===== src/rtl/fetch_pkg.sv =====
// fetch_pkg: shared types, default sizes and helpers for the instruction-fetch stage.
//   fetch_state_t  - fetch FSM state (idle / run / done)
//   FETCH_ADDR_W   - default word-address width into inst_mem
//   FETCH_DATA_W   - default instruction width
//   FETCH_LAST_ADDR- default last fetchable word address
//   branch_target  - redirect target: br_pc + 1 + sign-extended imm, mod 2^FETCH_ADDR_W
package fetch_pkg;

  localparam int unsigned FETCH_ADDR_W    = 5;
  localparam int unsigned FETCH_DATA_W    = 32;
  localparam int unsigned FETCH_LAST_ADDR = 31;

  typedef enum logic [1:0] {
    StIdle,
    StRun,
    StDone
  } fetch_state_t;

  // Sign-extending and then truncating the immediate leaves exactly its low bits.
  function automatic logic [FETCH_ADDR_W-1:0] branch_target(
    input logic [FETCH_ADDR_W-1:0] br_pc,
    input logic [15:0]             br_imm
  );
    return br_pc + FETCH_ADDR_W'(1) + br_imm[FETCH_ADDR_W-1:0];
  endfunction

endpackage


===== src/rtl/fetch_next_pc.sv =====
// fetch_next_pc: combinational next-PC select for the fetch stage.
//   pc_i        - current PC register
//   advance_i   - a capture happens this cycle (step past pc_i unless at the end)
//   redirect_i  - taken branch; wins over advance
//   br_pc_i     - word address of the branch instruction
//   br_imm_i    - signed word offset of the branch
//   pc_next_o   - hold / pc+1 / branch target
//   at_last_o   - pc_i is the last fetchable address
module fetch_next_pc #(
  parameter int unsigned ADDR_W    = fetch_pkg::FETCH_ADDR_W,
  parameter int unsigned LAST_ADDR = fetch_pkg::FETCH_LAST_ADDR
) (
  input  logic [ADDR_W-1:0] pc_i,
  input  logic              advance_i,
  input  logic              redirect_i,
  input  logic [ADDR_W-1:0] br_pc_i,
  input  logic [15:0]       br_imm_i,
  output logic [ADDR_W-1:0] pc_next_o,
  output logic              at_last_o
);
  import fetch_pkg::*;

  assign at_last_o = (pc_i == ADDR_W'(LAST_ADDR));

  always_comb begin
    pc_next_o = pc_i;
    if (redirect_i) begin
      pc_next_o = branch_target(br_pc_i, br_imm_i);
    end else if (advance_i && !at_last_o) begin
      // No wrap: the PC parks on the last address once it has been captured.
      pc_next_o = pc_i + 1'b1;
    end
  end

endmodule


===== src/rtl/fetch_unit.sv =====
// fetch_unit: stallable, flushable instruction-fetch stage in front of decode.
//   clk, reset_n     - clock, synchronous active-low reset
//   start            - leave idle (sampled only while idle)
//   imem_addr        - word address to inst_mem (the PC register)
//   imem_data        - instruction returned by inst_mem in the same cycle
//   if_instr, if_pc  - registered instruction and its word address
//   if_valid         - output register holds a live instruction
//   id_ready         - decode accepts; transfer = if_valid && id_ready
//   br_taken, br_pc, br_imm - branch redirect request and its operands
//   done             - last address has been fetched
//   fetch_count      - completed transfers, saturating at 255
module fetch_unit #(
  parameter int unsigned ADDR_W    = fetch_pkg::FETCH_ADDR_W,
  parameter int unsigned DATA_W    = fetch_pkg::FETCH_DATA_W,
  parameter int unsigned LAST_ADDR = fetch_pkg::FETCH_LAST_ADDR
) (
  input  logic              clk,
  input  logic              reset_n,
  input  logic              start,
  output logic [ADDR_W-1:0] imem_addr,
  input  logic [DATA_W-1:0] imem_data,
  output logic [DATA_W-1:0] if_instr,
  output logic [ADDR_W-1:0] if_pc,
  output logic              if_valid,
  input  logic              id_ready,
  input  logic              br_taken,
  input  logic [ADDR_W-1:0] br_pc,
  input  logic [15:0]       br_imm,
  output logic              done,
  output logic [7:0]        fetch_count
);
  import fetch_pkg::*;

  fetch_state_t      state_q, state_d;
  logic [ADDR_W-1:0] pc_q, pc_d;
  logic [DATA_W-1:0] if_instr_q, if_instr_d;
  logic [ADDR_W-1:0] if_pc_q, if_pc_d;
  logic              if_valid_q, if_valid_d;
  logic [7:0]        cnt_q, cnt_d;

  logic              redirect;
  logic              capture;
  logic              transfer;
  logic              at_last;
  logic [ADDR_W-1:0] pc_next;

  // Branches are ignored while idle; in run/done they flush and win over capture.
  assign redirect = br_taken && (state_q != StIdle);
  assign capture  = (state_q == StRun) && (!if_valid_q || id_ready) && !br_taken;
  assign transfer = if_valid_q && id_ready;

  fetch_next_pc #(
    .ADDR_W    (ADDR_W),
    .LAST_ADDR (LAST_ADDR)
  ) u_next_pc (
    .pc_i       (pc_q),
    .advance_i  (capture),
    .redirect_i (redirect),
    .br_pc_i    (br_pc),
    .br_imm_i   (br_imm),
    .pc_next_o  (pc_next),
    .at_last_o  (at_last)
  );

  always_comb begin
    state_d    = state_q;
    pc_d       = pc_next;
    if_instr_d = if_instr_q;
    if_pc_d    = if_pc_q;
    if_valid_d = if_valid_q;
    cnt_d      = cnt_q;

    // A transfer in a redirect cycle still counts.
    if (transfer && (cnt_q != 8'hFF)) begin
      cnt_d = cnt_q + 8'd1;
    end

    case (state_q)
      StIdle: begin
        if (start) begin
          state_d = StRun;
        end
      end
      StRun: begin
        if (redirect) begin
          if_valid_d = 1'b0;
        end else if (capture) begin
          if_instr_d = imem_data;
          if_pc_d    = pc_q;
          if_valid_d = 1'b1;
          if (at_last) begin
            state_d = StDone;
          end
        end
      end
      StDone: begin
        if (redirect) begin
          if_valid_d = 1'b0;
          state_d    = StRun;
        end else if (transfer) begin
          if_valid_d = 1'b0;
        end
      end
      default: begin
        state_d    = StIdle;
        if_valid_d = 1'b0;
      end
    endcase
  end

  always_ff @(posedge clk) begin
    if (!reset_n) begin
      state_q    <= StIdle;
      pc_q       <= '0;
      if_instr_q <= '0;
      if_pc_q    <= '0;
      if_valid_q <= 1'b0;
      cnt_q      <= '0;
    end else begin
      state_q    <= state_d;
      pc_q       <= pc_d;
      if_instr_q <= if_instr_d;
      if_pc_q    <= if_pc_d;
      if_valid_q <= if_valid_d;
      cnt_q      <= cnt_d;
    end
  end

  assign imem_addr   = pc_q;
  assign if_instr    = if_instr_q;
  assign if_pc       = if_pc_q;
  assign if_valid    = if_valid_q;
  assign done        = (state_q == StDone);
  assign fetch_count = cnt_q;

endmodule


===== config.mk =====
export PLATFORM = asap7
export DESIGN_NAME = fetch_unit
export DESIGN_NICKNAME = d
export VERILOG_FILES = /design/src/rtl/fetch_pkg.sv /design/src/rtl/fetch_next_pc.sv /design/src/rtl/fetch_unit.sv
export SDC_FILE = /design/constraint.sdc
export NUM_CORES = 1
export LEC_CHECK = 0
export ABC_AREA = 1
export BUFFER_PORTS_ARGS = -buffer_cell BUFx2_ASAP7_75t_R
export CORE_MARGIN = 3
export CORE_UTILIZATION = 42
export CORNER = WC
export CTS_CLUSTER_DIAMETER = 50
export DETAILED_ROUTE_END_ITERATION = 8
export PLACE_DENSITY = 0.75
export SETUP_SLACK_MARGIN = 10.0
export SLEW_MARGIN = 20
export SYNTH_ARGS = -nofsm -noshare
export SYNTH_HDL_FRONTEND = slang
export SYNTH_SLANG_ARGS = --single-unit

===== constraint.sdc =====
# times in ps, capacitances in fF
create_clock -name clk -period 420 [get_ports clk]
set_input_delay 63 -clock clk [delete_from_list [all_inputs] [get_ports clk]]
set_output_delay 63 -clock clk [all_outputs]
set_load 0.5 [all_outputs]

==> Word level (Yosys, flattened, before mapping) <==
Cells that the tools add are included.
{ "word_totals": {"ram_bits": 0, "input_bits": 58, "latch_bits": 0, "ff_bits": 53, "memories": 0, "romBits": 0, "wordCells": 52} }
{ "classes": {"shifts": 0, "mux": 13, "n_bitwise": 2, "n_lt_le_gt_ge": 0, "reduce_logical": 16, "n_eq_ne": 11, "add_sub_neg": 4, "n_div": 0, "n_mul": 0} }
{ "op_table": {"columns": ["cell", "n"], "rows": [
  ["$add A5 B1 Y5 const B", 2],
  ["$mux W2", 5],
  ["$mux W5", 2],
  ["$add A8 B1 Y8 const B", 1],
  ["$ne A8 B8 Y1 const B", 1],
  ["$logic_and A1 B1 Y1", 6],
  ["$ne A2 B1 Y1 const B", 3],
  ["$pmux W2 S3", 1],
  ["$reduce_and A3 Y1", 2],
  ["$add A5 B5 Y5", 1],
  ["$eq A5 B5 Y1 const B", 1],
  ["$reduce_and A5 Y1", 1],
  ["$mux W1", 4],
  ["$ne A2 B2 Y1 const B", 2],
  ["$reduce_bool A2 Y1", 2],
  ["$logic_not A1 Y1", 3],
  ["$ne A3 B1 Y1 const B", 1],
  ["$ne A3 B2 Y1 const B", 1],
  ["$pmux W1 S3", 1],
  ["$eq A2 B1 Y1 const B", 1],
  ["$eq A2 B2 Y1 const B", 1],
  ["$logic_not A2 Y1", 1],
  ["$not A1 Y1", 2],
  ["$logic_or A1 B1 Y1", 1]
]} }

==> Longest topological paths before layout <==
Gate-level depths: netlist of run 1.
{ "logic_depth": {"word_depth": 7, "depth_mapped": 10, "depth_no_buf": 10} }

==> Hierarchy <==
From an unflattened synthesis of run 1, not the netlist that was laid out.
{ "hier_totals": {"hier_cells": 345, "area_unflattened_um2": 40.605} }
{ "by_module_without_submodules": {"columns": ["mod", "seq_area_each_um2", "cells_per_inst", "n_inst", "area_each_um2"], "rows": [
  ["fetch_unit", 15.455, 293, 1, 35.502],
  ["fetch_next_pc", 0.000, 52, 1, 5.103]
]} }

==> Worst setup path after synthesis of run 1 <==
Ideal clock, no wire load.
{ "synth_timing": {"path_kind": "input to register", "start": "input br_pc[0]", "end": "register pc_q[2] (netlist: imem_addr[2])", "stages": 7, "setup_ps": 29.9, "arrival_ps": 338.4, "setup_slack_ps": 51.7, "t_required_ps": 390.1, "path_buffers": 0, "cell_sequence": "OR2x2 FAx1 FAx1 AND3x1 AO21x1 NAND2x1 AOI21x1"} }
{ "synth_via": {"elab_chain_cells": 3} }
{ "synth_rtl": {"columns": ["element", "line", "rtl"], "rows": [
  ["from (decl)", "fetch_unit.sv:27", "input logic [ADDR_W-1:0] br_pc,"],
  ["$add A5 B1 Y5", "fetch_pkg.sv:24", "return br_pc + FETCH_ADDR_W'(1) + br_imm[FETCH_ADDR_W-1:0];"],
  ["$add A5 B5 Y5", "fetch_pkg.sv:24", null],
  ["$mux W5", "fetch_next_pc.sv:27", "if (redirect_i) begin"],
  ["to (signal assigned)", "fetch_unit.sv:121", "pc_q <= pc_d;"],
  ["to (decl)", "fetch_unit.sv:35", "logic [ADDR_W-1:0] pc_q, pc_d;"]
]} }
No other way between the ends.
A chain may end at the register's enable or synchronous reset.

==> Worst setup path after layout of run 1 <==
{ "layout_timing": {"start": "register state_q[0]", "end": "register if_instr_q[23] (netlist: if_instr[23])"} }
{ "layout_via": {"elab_chain_cells": 4} }
{ "layout_rtl": {"columns": ["element", "line", "rtl"], "rows": [
  ["from (decl)", "fetch_unit.sv:34", "fetch_state_t state_q, state_d;"],
  ["from (signal assigned)", "fetch_unit.sv:113", "state_q <= StIdle;"],
  ["from (signal assigned)", "fetch_unit.sv:120", "state_q <= state_d;"],
  ["$eq A2 B1 Y1 or $reduce_bool A2 Y1 (tied branches)", "fetch_unit.sv:49, fetch_unit.sv:78, fetch_unit.sv:48", null],
  ["$logic_and A1 B1 Y1 (on tied branches)", "fetch_unit.sv:49, fetch_unit.sv:48", null],
  ["$logic_and A1 B1 Y1 or $not A1 Y1 (tied branches)", null, null],
  ["$reduce_and A3 Y1 (no line) (*)", null, null],
  ["to (signal assigned)", "fetch_unit.sv:122", "if_instr_q <= if_instr_d;"],
  ["to (decl)", "fetch_unit.sv:36", "logic [DATA_W-1:0] if_instr_q, if_instr_d;"]
]} }
Mark *: on every way between the ends. The rest lies on a longest branch, timed or not.

==> flow_summary.yaml, run 1 <==
status:
  status: "finished clean"
timing:
  max_freq_mhz: 2620
  slew_headroom: 0.475
  period_needed_ps: 382
  finalSetupTns_ps: 0
  worstMarginPinSlew_ps: 168
  hold_viol: 0
  rsz0062_at_grt: "no"
  setup-violations-final: 0
  finalCritPeriodShare: 0.909
  clock_skew_ps: 8.46
  final-max-slew-violation-count: 0
setup_path:
  crit_fanout: 31
  slowest_stage: "DFFHQNx1"
  cp_num_buf_inv: 2
  startpoint_type: "register"
  cp_common_cell: "OA21x2"
  worstSetupPathType: "reg -> reg"
  critPathCaptureType: "register"
  crit_required_ps: 484
  crit_cells: 6
  cp_cell_sequence: "INVx2 -> NAND2x2 -> NOR3x2 -> BUFx3 -> OA21x2 -> OA21x2"
  critPathArrivalTime_ps: 446
  critPathMaxStageDelay_ps: 106
  worstRegToRegCells: 6
  path_delay_family: "buffers and inverters"
route:
  drc_errors: 0
  m3WireLength_um: 413
  vias_per_cell: 5.72
  routed-wl-m4_um: 118
  post_drt_wl_per_cell_um: 1.92
  wl_m2_um: 357
  wl_um: 976
  postRouteAntennaNets: 0
  first_iter_violations: 7
  vias: 2909
  drt-pass1-iter-count: 3
final_layout:
  finalNetCount: 501
  final_cell_mix: "BUFx2, OA21x2, INVx1"
  fin_util: 0.575
  area_delta_synth_final_pct: 29.6
  nFillCells: 461
  n_antenna_cell: 0
  final_cells: 509
  layout-drive-gt1-share: 0.571
  final_common_cell: "BUFx2"
pwr:
  cellLeakagePower_uw: 0.667
  ir_drop_mv: 1.77
  power_density_nw_per_um2: 4880
  power.total_uw: 246
floorplanning:
  die_w_um: 15.6
  dieArea_sq_um: 244
  num_rows: 34
  die_h_um: 15.6
  core_sq_um: 87.7
  pin_count: 110
  initial_utilization: 0.444
yosys:
  synth_seq_cells: 53
  syn_area_sq_um: 38.9
  synth_warnings: 1
  synthDistinctLibCells: 30
  seq_area_frac_synth: 0.397
  avgSynthCellArea_sq_um: 0.125
  postSynthCellCount: 312
  synth.top_cells.by_area: "DFFHQNx1, OA21x2, INVx1, AOI21x1, NAND2x1"
  synth.net_count: 372
  post-synth-top-area-cell: "DFFHQNx1"
  synth_top_area_share: 0.397
placement:
  hpwl_um: 776
  dp.cells: 470
  gp_congestion: 0.498
  io_buffers: 98
clock_tree:
  cts_buffer_depth: 2
  cts_sinks: 53
  hold_buffers: 15
  cts_root_buf: "BUFx2"
  cts-resized-gates: 0
  htree_levels: 2
  post-cts-setup-buffers: 0
  tritoncts: "done"
  clk_pin_slew_ps: 69
  clkLatencyLatePin_ps: 84
  cts_buffers: 5
hold_path:
  hp-class: "in -> reg"
  worstHoldPathCells: 4
global_routing:
  grt_pass1_vias: 2655
  grt_pass1_wl_um: 1430
  gr-total-overflow: 0
  grt_usage: 0.0456
  grt_max_degree: 41
flow_run:
  max_cap_viol_count: 0
-- power by group --
| part | total (uW) | internal, uW | switching (uW) |
|---|---|---|---|
| sequential | 132 | 129 | 3.34 |
| combinational | 64.9 | 35.0 | 29.4 |
| clock | 49.1 | 14.8 | 34.3 |
| total | 246 | 179 | 67.1 |
-- state kept, by name (all words and copies together), names as in the netlist --
name         cells
fetch_count      8
if_instr        32
state_q          2
if_pc            5
imem_addr        5
if_valid         1
-- per-stage QoR --
| step | instance area (sq um) | worst slack, ps | hold slack (ps) |
|---|---|---|---|
| after CTS | 49.2 | 35.4 | 0.182 |
| after global placement | 47.6 | 9.75 | 106 |
| after detailed placement | 47.6 | 4.18 | 106 |
| after floorplan | 38.9 | 51.7 | 80.1 |
| final | 50.4 | 38.2 | 23.7 |
| after global routing | 50.4 | 15.1 | 17.4 |
-- cells by family after synthesis --
logic type | synth area share
AOI/OAI and AO/OA | 0.301
xor gates and xnor gates | 0.0412
adders and majority gates | 0.0105
buffers and inverters | 0.106
DFF | 0.397
and+or+nand+nor | 0.144
-- worst reg2reg max path: stages, from the launching register on --
cell	delay (ps)
DFFHQNx1	106
INVx2	31
NAND2x2	25
NOR3x2	29
BUFx3	77
OA21x2	62
OA21x2	33
-- worst paths after layout --
check,start,endpoint,slack (ps)
worst max register to register,state_q[0],if_instr[23],38
worst min-delay path,start,state_q[0],24
worst max-delay path,state_q[0],if_instr[23],38
worst min register to register,imem_addr[3],if_pc[3],105
-- cell usage after synthesis, drive strengths merged --
cell,instances
AOI22,1
DFFHQN,53
OR2,1
XOR2,8
INV,68
AO21,5
OA21,75
BUF,13
NAND3,1
OA22,1
AOI21,16
NOR3,2
NOR2,19
NAND2,23
OAI21,10
AND4,1
OA211,1
AND3,3
OR3,1
FA,2
XNOR2,2
AOI211,1
AND2,5
-- routing by layer --
| metal | up-vias | share of wire | track usage |
|---|---|---|---|
| M1 | 1229 | - | - |
| M2 | 1478 | 0.37 | 0.0910 |
| M3 | 148 | 0.42 | 0.0776 |
| M4 | 54 | 0.12 | 0.0275 |
| M5 | 0 | 0.089 | 0.0302 |
| M6 | 0 | 0 | 0 |
| M7 | - | 0 | 0 |
-- final cells by class --
class	count	area, sq um	share of cell area
clock buffer	7	0.554	0.0110
sequential	53	15.5	0.306
multi-input combinational	178	19.3	0.383
inverter	68	3.18	0.0630
tap	68	1.98	0.0393
timing repair buffer	135	9.94	0.197
Power figures use the tool's default switching activity.
==> inputs of run 2 (changes only) <==
--- a/config.mk
+++ b/config.mk
@@ -7,12 +7,13 @@
 export LEC_CHECK = 0
 export ABC_AREA = 1
 export BUFFER_PORTS_ARGS = -buffer_cell BUFx2_ASAP7_75t_R
+export CAP_MARGIN = 20
 export CORE_MARGIN = 3
 export CORE_UTILIZATION = 42
 export CORNER = WC
 export CTS_CLUSTER_DIAMETER = 50
 export DETAILED_ROUTE_END_ITERATION = 8
-export PLACE_DENSITY = 0.75
+export PLACE_DENSITY = 0.77
 export SETUP_SLACK_MARGIN = 10.0
 export SLEW_MARGIN = 20
 export SYNTH_ARGS = -nofsm -noshare
==> constraint.sdc (replaced) <==
# times in ps, capacitances in fF
create_clock -name clk -period 345 [get_ports clk]
set_input_delay 51.75 -clock clk [delete_from_list [all_inputs] [get_ports clk]]
set_output_delay 51.75 -clock clk [all_outputs]
set_load 0.5 [all_outputs]
==> flow_summary.yaml, run 2 (synthesis results as in run 1) <==
status:
  status: "complete, but fails checks"
  failed_checks: "negative setup slack"
setup_path:
  critPathArrivalTime_ps: 414
  crit_required_ps: 413
  critPathCaptureType: "register"
  startpoint_type: "register"
  crit_fanout: 26
  worstRegToRegCells: 7
  rrSetupSlack_ps: -0.8
  worstSetupPathType: "reg -> reg"
  r2r-end: "if_instr[0]"
  rr_startpoint: "state_q[0]"
final_layout:
  ff_latch_area_sq_um: 15.5
  area_delta_synth_final_pct: 40.6
  layout-drive-gt1-share: 0.623
  nFillCells: 464
  final_cell_mix: "BUFx2, OA21x2, INVx1, DFFHQNx1, NAND2x1"
  n_antenna_cell: 0
  fin_util: 0.623
  finalNetCount: 539
  multi_input_area_sq_um: 19.6
  largest_reg_flops: 32
  final_common_cell: "BUFx2"
clock_tree:
  cts_sinks: 53
  clkLatencyLatePin_ps: 87
  cts_buffers: 5
  tritoncts: "done"
  htree_levels: 2
  cts_buffer_depth: 2
  clk_pin_slew_ps: 74
  cts_root_buf: "BUFx2"
timing:
  finalSetupTns_ps: -1.63
  hold_slack_ps: 7.99
  slew_headroom: 0.621
  worstMarginPinSlew_ps: 121
  max_freq_mhz: 2890
  finalCritPeriodShare: 1.00
  setup-violations-final: 5
  period_needed_ps: 346
  clock_skew_ps: 9.33
  setup_ws_ps: -0.814
  hold_viol: 0
  final-max-slew-violation-count: 0
  rsz0062_at_grt: "yes"
global_routing:
  grt_usage: 0.0499
  gr-total-overflow: 0
  grt_pass1_vias: 3080
  grt_max_degree: 29
  grt_pass1_wl_um: 1570
floorplanning:
  core_sq_um: 87.7
  pin_count: 110
  die_h_um: 15.6
  die_w_um: 15.6
  dieArea_sq_um: 244
  initial_utilization: 0.444
  num_rows: 34
hold_path:
  hp-start: "start"
  min_to: "state_q[0]"
  worstHoldPathCells: 4
  hp-class: "in -> reg"
route:
  post_drt_wl_per_cell_um: 1.90
  wl_um: 1040
  first_iter_violations: 32
  drt-pass1-iter-count: 5
  postRouteAntennaNets: 0
  drc_errors: 0
  vias_per_cell: 5.75
  vias: 3150
pwr:
  cellLeakagePower_uw: 0.779
  ir_drop_mv: 2.14
  power_density_nw_per_um2: 5870
flow_run:
  max_cap_viol_count: 0
placement:
  io_buffers: 98
  hpwl_um: 819
  gp_congestion: 0.504
run 2: cell count changes in the layout (fill, tap and decap cells not counted), moves of 4 or more:
cell    before  now
BUFx6f       1    9
BUFx3        2   11
INVx3        1    6
INVx1       57   53
BUFx2      138  155
run 2: report_power, final:
group | internal (uW) | total [uW] | switching [uW] | leakage, uW
sequential | 157 | 160 | 3.33 | 0.141
clock | 23.5 | 69.1 | 45.5 | 0.0111
combinational | 51.5 | 91.9 | 39.7 | 0.627
run 2: layout make-up:
class / count / area share
Timing Repair Buffer: 173 / 0.251
Tap cell: 68 / 0.0362
Sequential cell: 53 / 0.283
Multi-Input combinational cell: 178 / 0.358
Inverter: 68 / 0.0600
Clock inverter: 2 / 0.00267
Clock buffer: 6 / 0.0104
run 2: repair_timing:
action,4_1_cts,5_1_grt
pin swaps,17,14
resized for setup,14,16
setup buffers,12,9
hold buffers,32,0
hold endpoints to repair,32,0
gates cloned,0,1
setup endpoints to repair,15,60
run 2: critical path, cell delays in order, from the launching register on:
cell      delay (ps)
DFFHQNx1         101
INVx2             33
NAND2x2           25
NOR3x2            31
BUFx6f            34
BUFx12f           31
OA21x2            35
OA21x2            32
run 2: how the worst max path moves through the flow:
stage	slack (ps)	endpoint	from
after floorplan	-11	imem_addr[2]	br_pc[0]
after global placement	-49	imem_addr[2]	br_pc[0]
after detailed placement	-54	imem_addr[2]	br_pc[0]
after CTS	-2	done	state_q[1]
after global routing	-17	imem_addr[1]	state_q[0]
final	-0.8	if_instr[0]	state_q[0]
run 2: per-layer routing:
layer | routed length [um] | vias up | global-route usage
M7 | 0 | - | 0
M6 | 0 | 0 | 0
M5 | 113 | 0 | 0.0361
M4 | 131 | 60 | 0.0299
M3 | 445 | 164 | 0.0905
M2 | 350 | 1619 | 0.0907
M1 | - | 1307 | -
run 2: metrics by stage:
step	cell area (sq um)	std cells	setup slack (ps)	total power, uW
final	54.7	548	-0.814	321
after global routing	54.7	548	-16.7	333
after floorplan	38.9	312	-11.2	218
after detailed placement	48.9	486	-53.6	245
after global placement	48.9	486	-49.1	244
after CTS	53.4	538	-1.54	320
==> inputs of run 3 (changes only) <==
--- a/config.mk
+++ b/config.mk
@@ -6,7 +6,7 @@
 export NUM_CORES = 1
 export LEC_CHECK = 0
 export ABC_AREA = 1
-export BUFFER_PORTS_ARGS = -buffer_cell BUFx2_ASAP7_75t_R
+export BUFFER_PORTS_ARGS = -buffer_cell BUFx3_ASAP7_75t_R
 export CAP_MARGIN = 20
 export CORE_MARGIN = 3
 export CORE_UTILIZATION = 42
==> flow_summary.yaml, run 3 (synthesis results as in run 1) <==
route:
  vias_per_cell: 5.68
  vias: 3232
  wl_m2_um: 375
  post_drt_wl_per_cell_um: 1.83
  top_layer: "M5"
  postRouteAntennaNets: 0
  routed-wl-m4_um: 120
  wl_um: 1040
  first_iter_violations: 59
  drc_errors: 0
  drt-pass1-iter-count: 4
  m3WireLength_um: 448
timing:
  finalSetupTns_ps: 0
  max_freq_mhz: 2900
  slew_headroom: 0.629
  setup-violations-final: 0
  rsz0062_at_grt: "yes"
  worstMarginPinSlew_ps: 119
  clock_skew_ps: 10.5
  final-max-slew-violation-count: 0
  period_needed_ps: 344
  hold_viol: 0
  finalCritPeriodShare: 0.998
setup_path:
  startpoint_type: "register"
  critPathCaptureType: "primary output"
  crit_cells: 3
  endpoint: "done"
  critPathArrivalTime_ps: 293
  slowest_stage: "DFFHQNx1"
  worstSetupPathType: "reg -> out"
  worstRegToRegCells: 8
  critPathLaunch: "state_q[1]"
  cp_cell_sequence: "BUFx3 -> NOR2x2 -> BUFx3"
  crit_required_ps: 293
  r2r-end: "imem_addr[0]"
  critPathMaxStageDelay_ps: 117
  rr_startpoint: "state_q[0]"
  path_delay_family: "flip-flops"
  cp_num_buf_inv: 2
  cp_common_cell: "BUFx3"
  crit_fanout: 3
  rrSetupSlack_ps: 1
final_layout:
  n_antenna_cell: 0
  final_common_cell: "BUFx3"
  ff_latch_area_sq_um: 15.5
  largest_reg_flops: 32
  nFillCells: 428
  finalNetCount: 560
  area_delta_synth_final_pct: 47.6
  fin_area_sq_um: 57.4
  multi_input_area_sq_um: 19.6
  layout-drive-gt1-share: 0.637
  fin_util: 0.655
  final_cell_mix: "BUFx3, BUFx2, OA21x2"
global_routing:
  grt_usage: 0.0486
  grt_max_degree: 29
  grt_pass1_vias: 3020
  grt_pass1_wl_um: 1530
  gr-total-overflow: 0
floorplanning:
  dieArea_sq_um: 244
  pin_count: 110
  die_w_um: 15.6
  num_rows: 34
  core_sq_um: 87.7
  initial_utilization: 0.444
  die_h_um: 15.6
clock_tree:
  cts_root_buf: "BUFx2"
  htree_levels: 2
  cts_buffers: 5
  clkLatencyLatePin_ps: 90
  cts_sinks: 53
  clk_pin_slew_ps: 82
  cts_buffer_depth: 2
  tritoncts: "done"
placement:
  io_buffers: 98
  place_area_sq_um: 50.2
  hpwl_um: 813
  gp_congestion: 0.506
hold_path:
  hp-class: "in -> reg"
pwr:
  ir_drop_mv: 2.14
  power_density_nw_per_um2: 5640
  cellLeakagePower_uw: 0.864
flow_run:
  max_cap_viol_count: 0
status:
  status: "finished clean"
## run 3: cell count changes in the layout (fill, tap and decap cells not counted), moves of 2 or more
cell,change
BUFx6f,+2
INVx2,-2
BUFx2,-71
BUFx3,+93
## run 3: metrics by stage
step           hold WS [ps]  setup WS (ps)  instances  power, uW
2_1_floorplan          68.9          -11.2        312        218
3_3_place_gp           92.4          -47.4        485        250
3_5_place_dp           92.5          -51.8        485        251
4_1_cts               0.122          -3.51        538        322
5_1_grt              -0.455          -16.0        569        335
6_report               6.78          0.543        569        324
## run 3: worst reg2reg max path: stages (launching register included)
cell and delay [ps]:
DFFHQNx1 101, INVx2 26, NAND2x2 30, NOR3x2 40
INVx4 23, OAI21x1 35, INVx2 31, NAND2x1 20
AOI21x1 19
## run 3: repair_timing
action / CTS / global route
hold endpoints to repair: 33 / 18
hold buffers: 34 / 18
setup endpoints to repair: 51 / 53
pin swaps: 8 / 4
setup buffers: 11 / 13
resized for setup: 26 / 5
cloned: 0 / 0
## run 3: how the worst min path moves through the flow
stage,start,end,cells past startpoint
after floorplan,imem_data[0],if_instr[0],1
after global placement,imem_data[22],if_instr[22],2
after detailed placement,imem_data[17],if_instr[17],2
after CTS,br_taken,if_valid,3
after global routing,imem_data[16],if_instr[16],3
final,imem_data[31],if_instr[31],3
## run 3: power by group
part / switching (uW) / internal [uW]
registers: 3.43 / 157
logic: 40.4 / 57.8
clock network: 48.6 / 16.0
total: 92.5 / 231
## run 3: layer usage
layer  vias up  track usage
M4          64       0.0276
M1        1348            -
M7           -            0
M5           0       0.0308
M2        1664       0.0948
M6           0            0
M3         156       0.0872
## run 3: layout make-up
cell class                      count  share of cell area
Sequential cell                    53               0.269
Tap cell                           68              0.0345
Clock buffer                        5             0.00635
Multi-Input combinational cell    178               0.342
Inverter                           68              0.0571
Clock inverter                      3             0.00457
Timing Repair Buffer              194               0.287
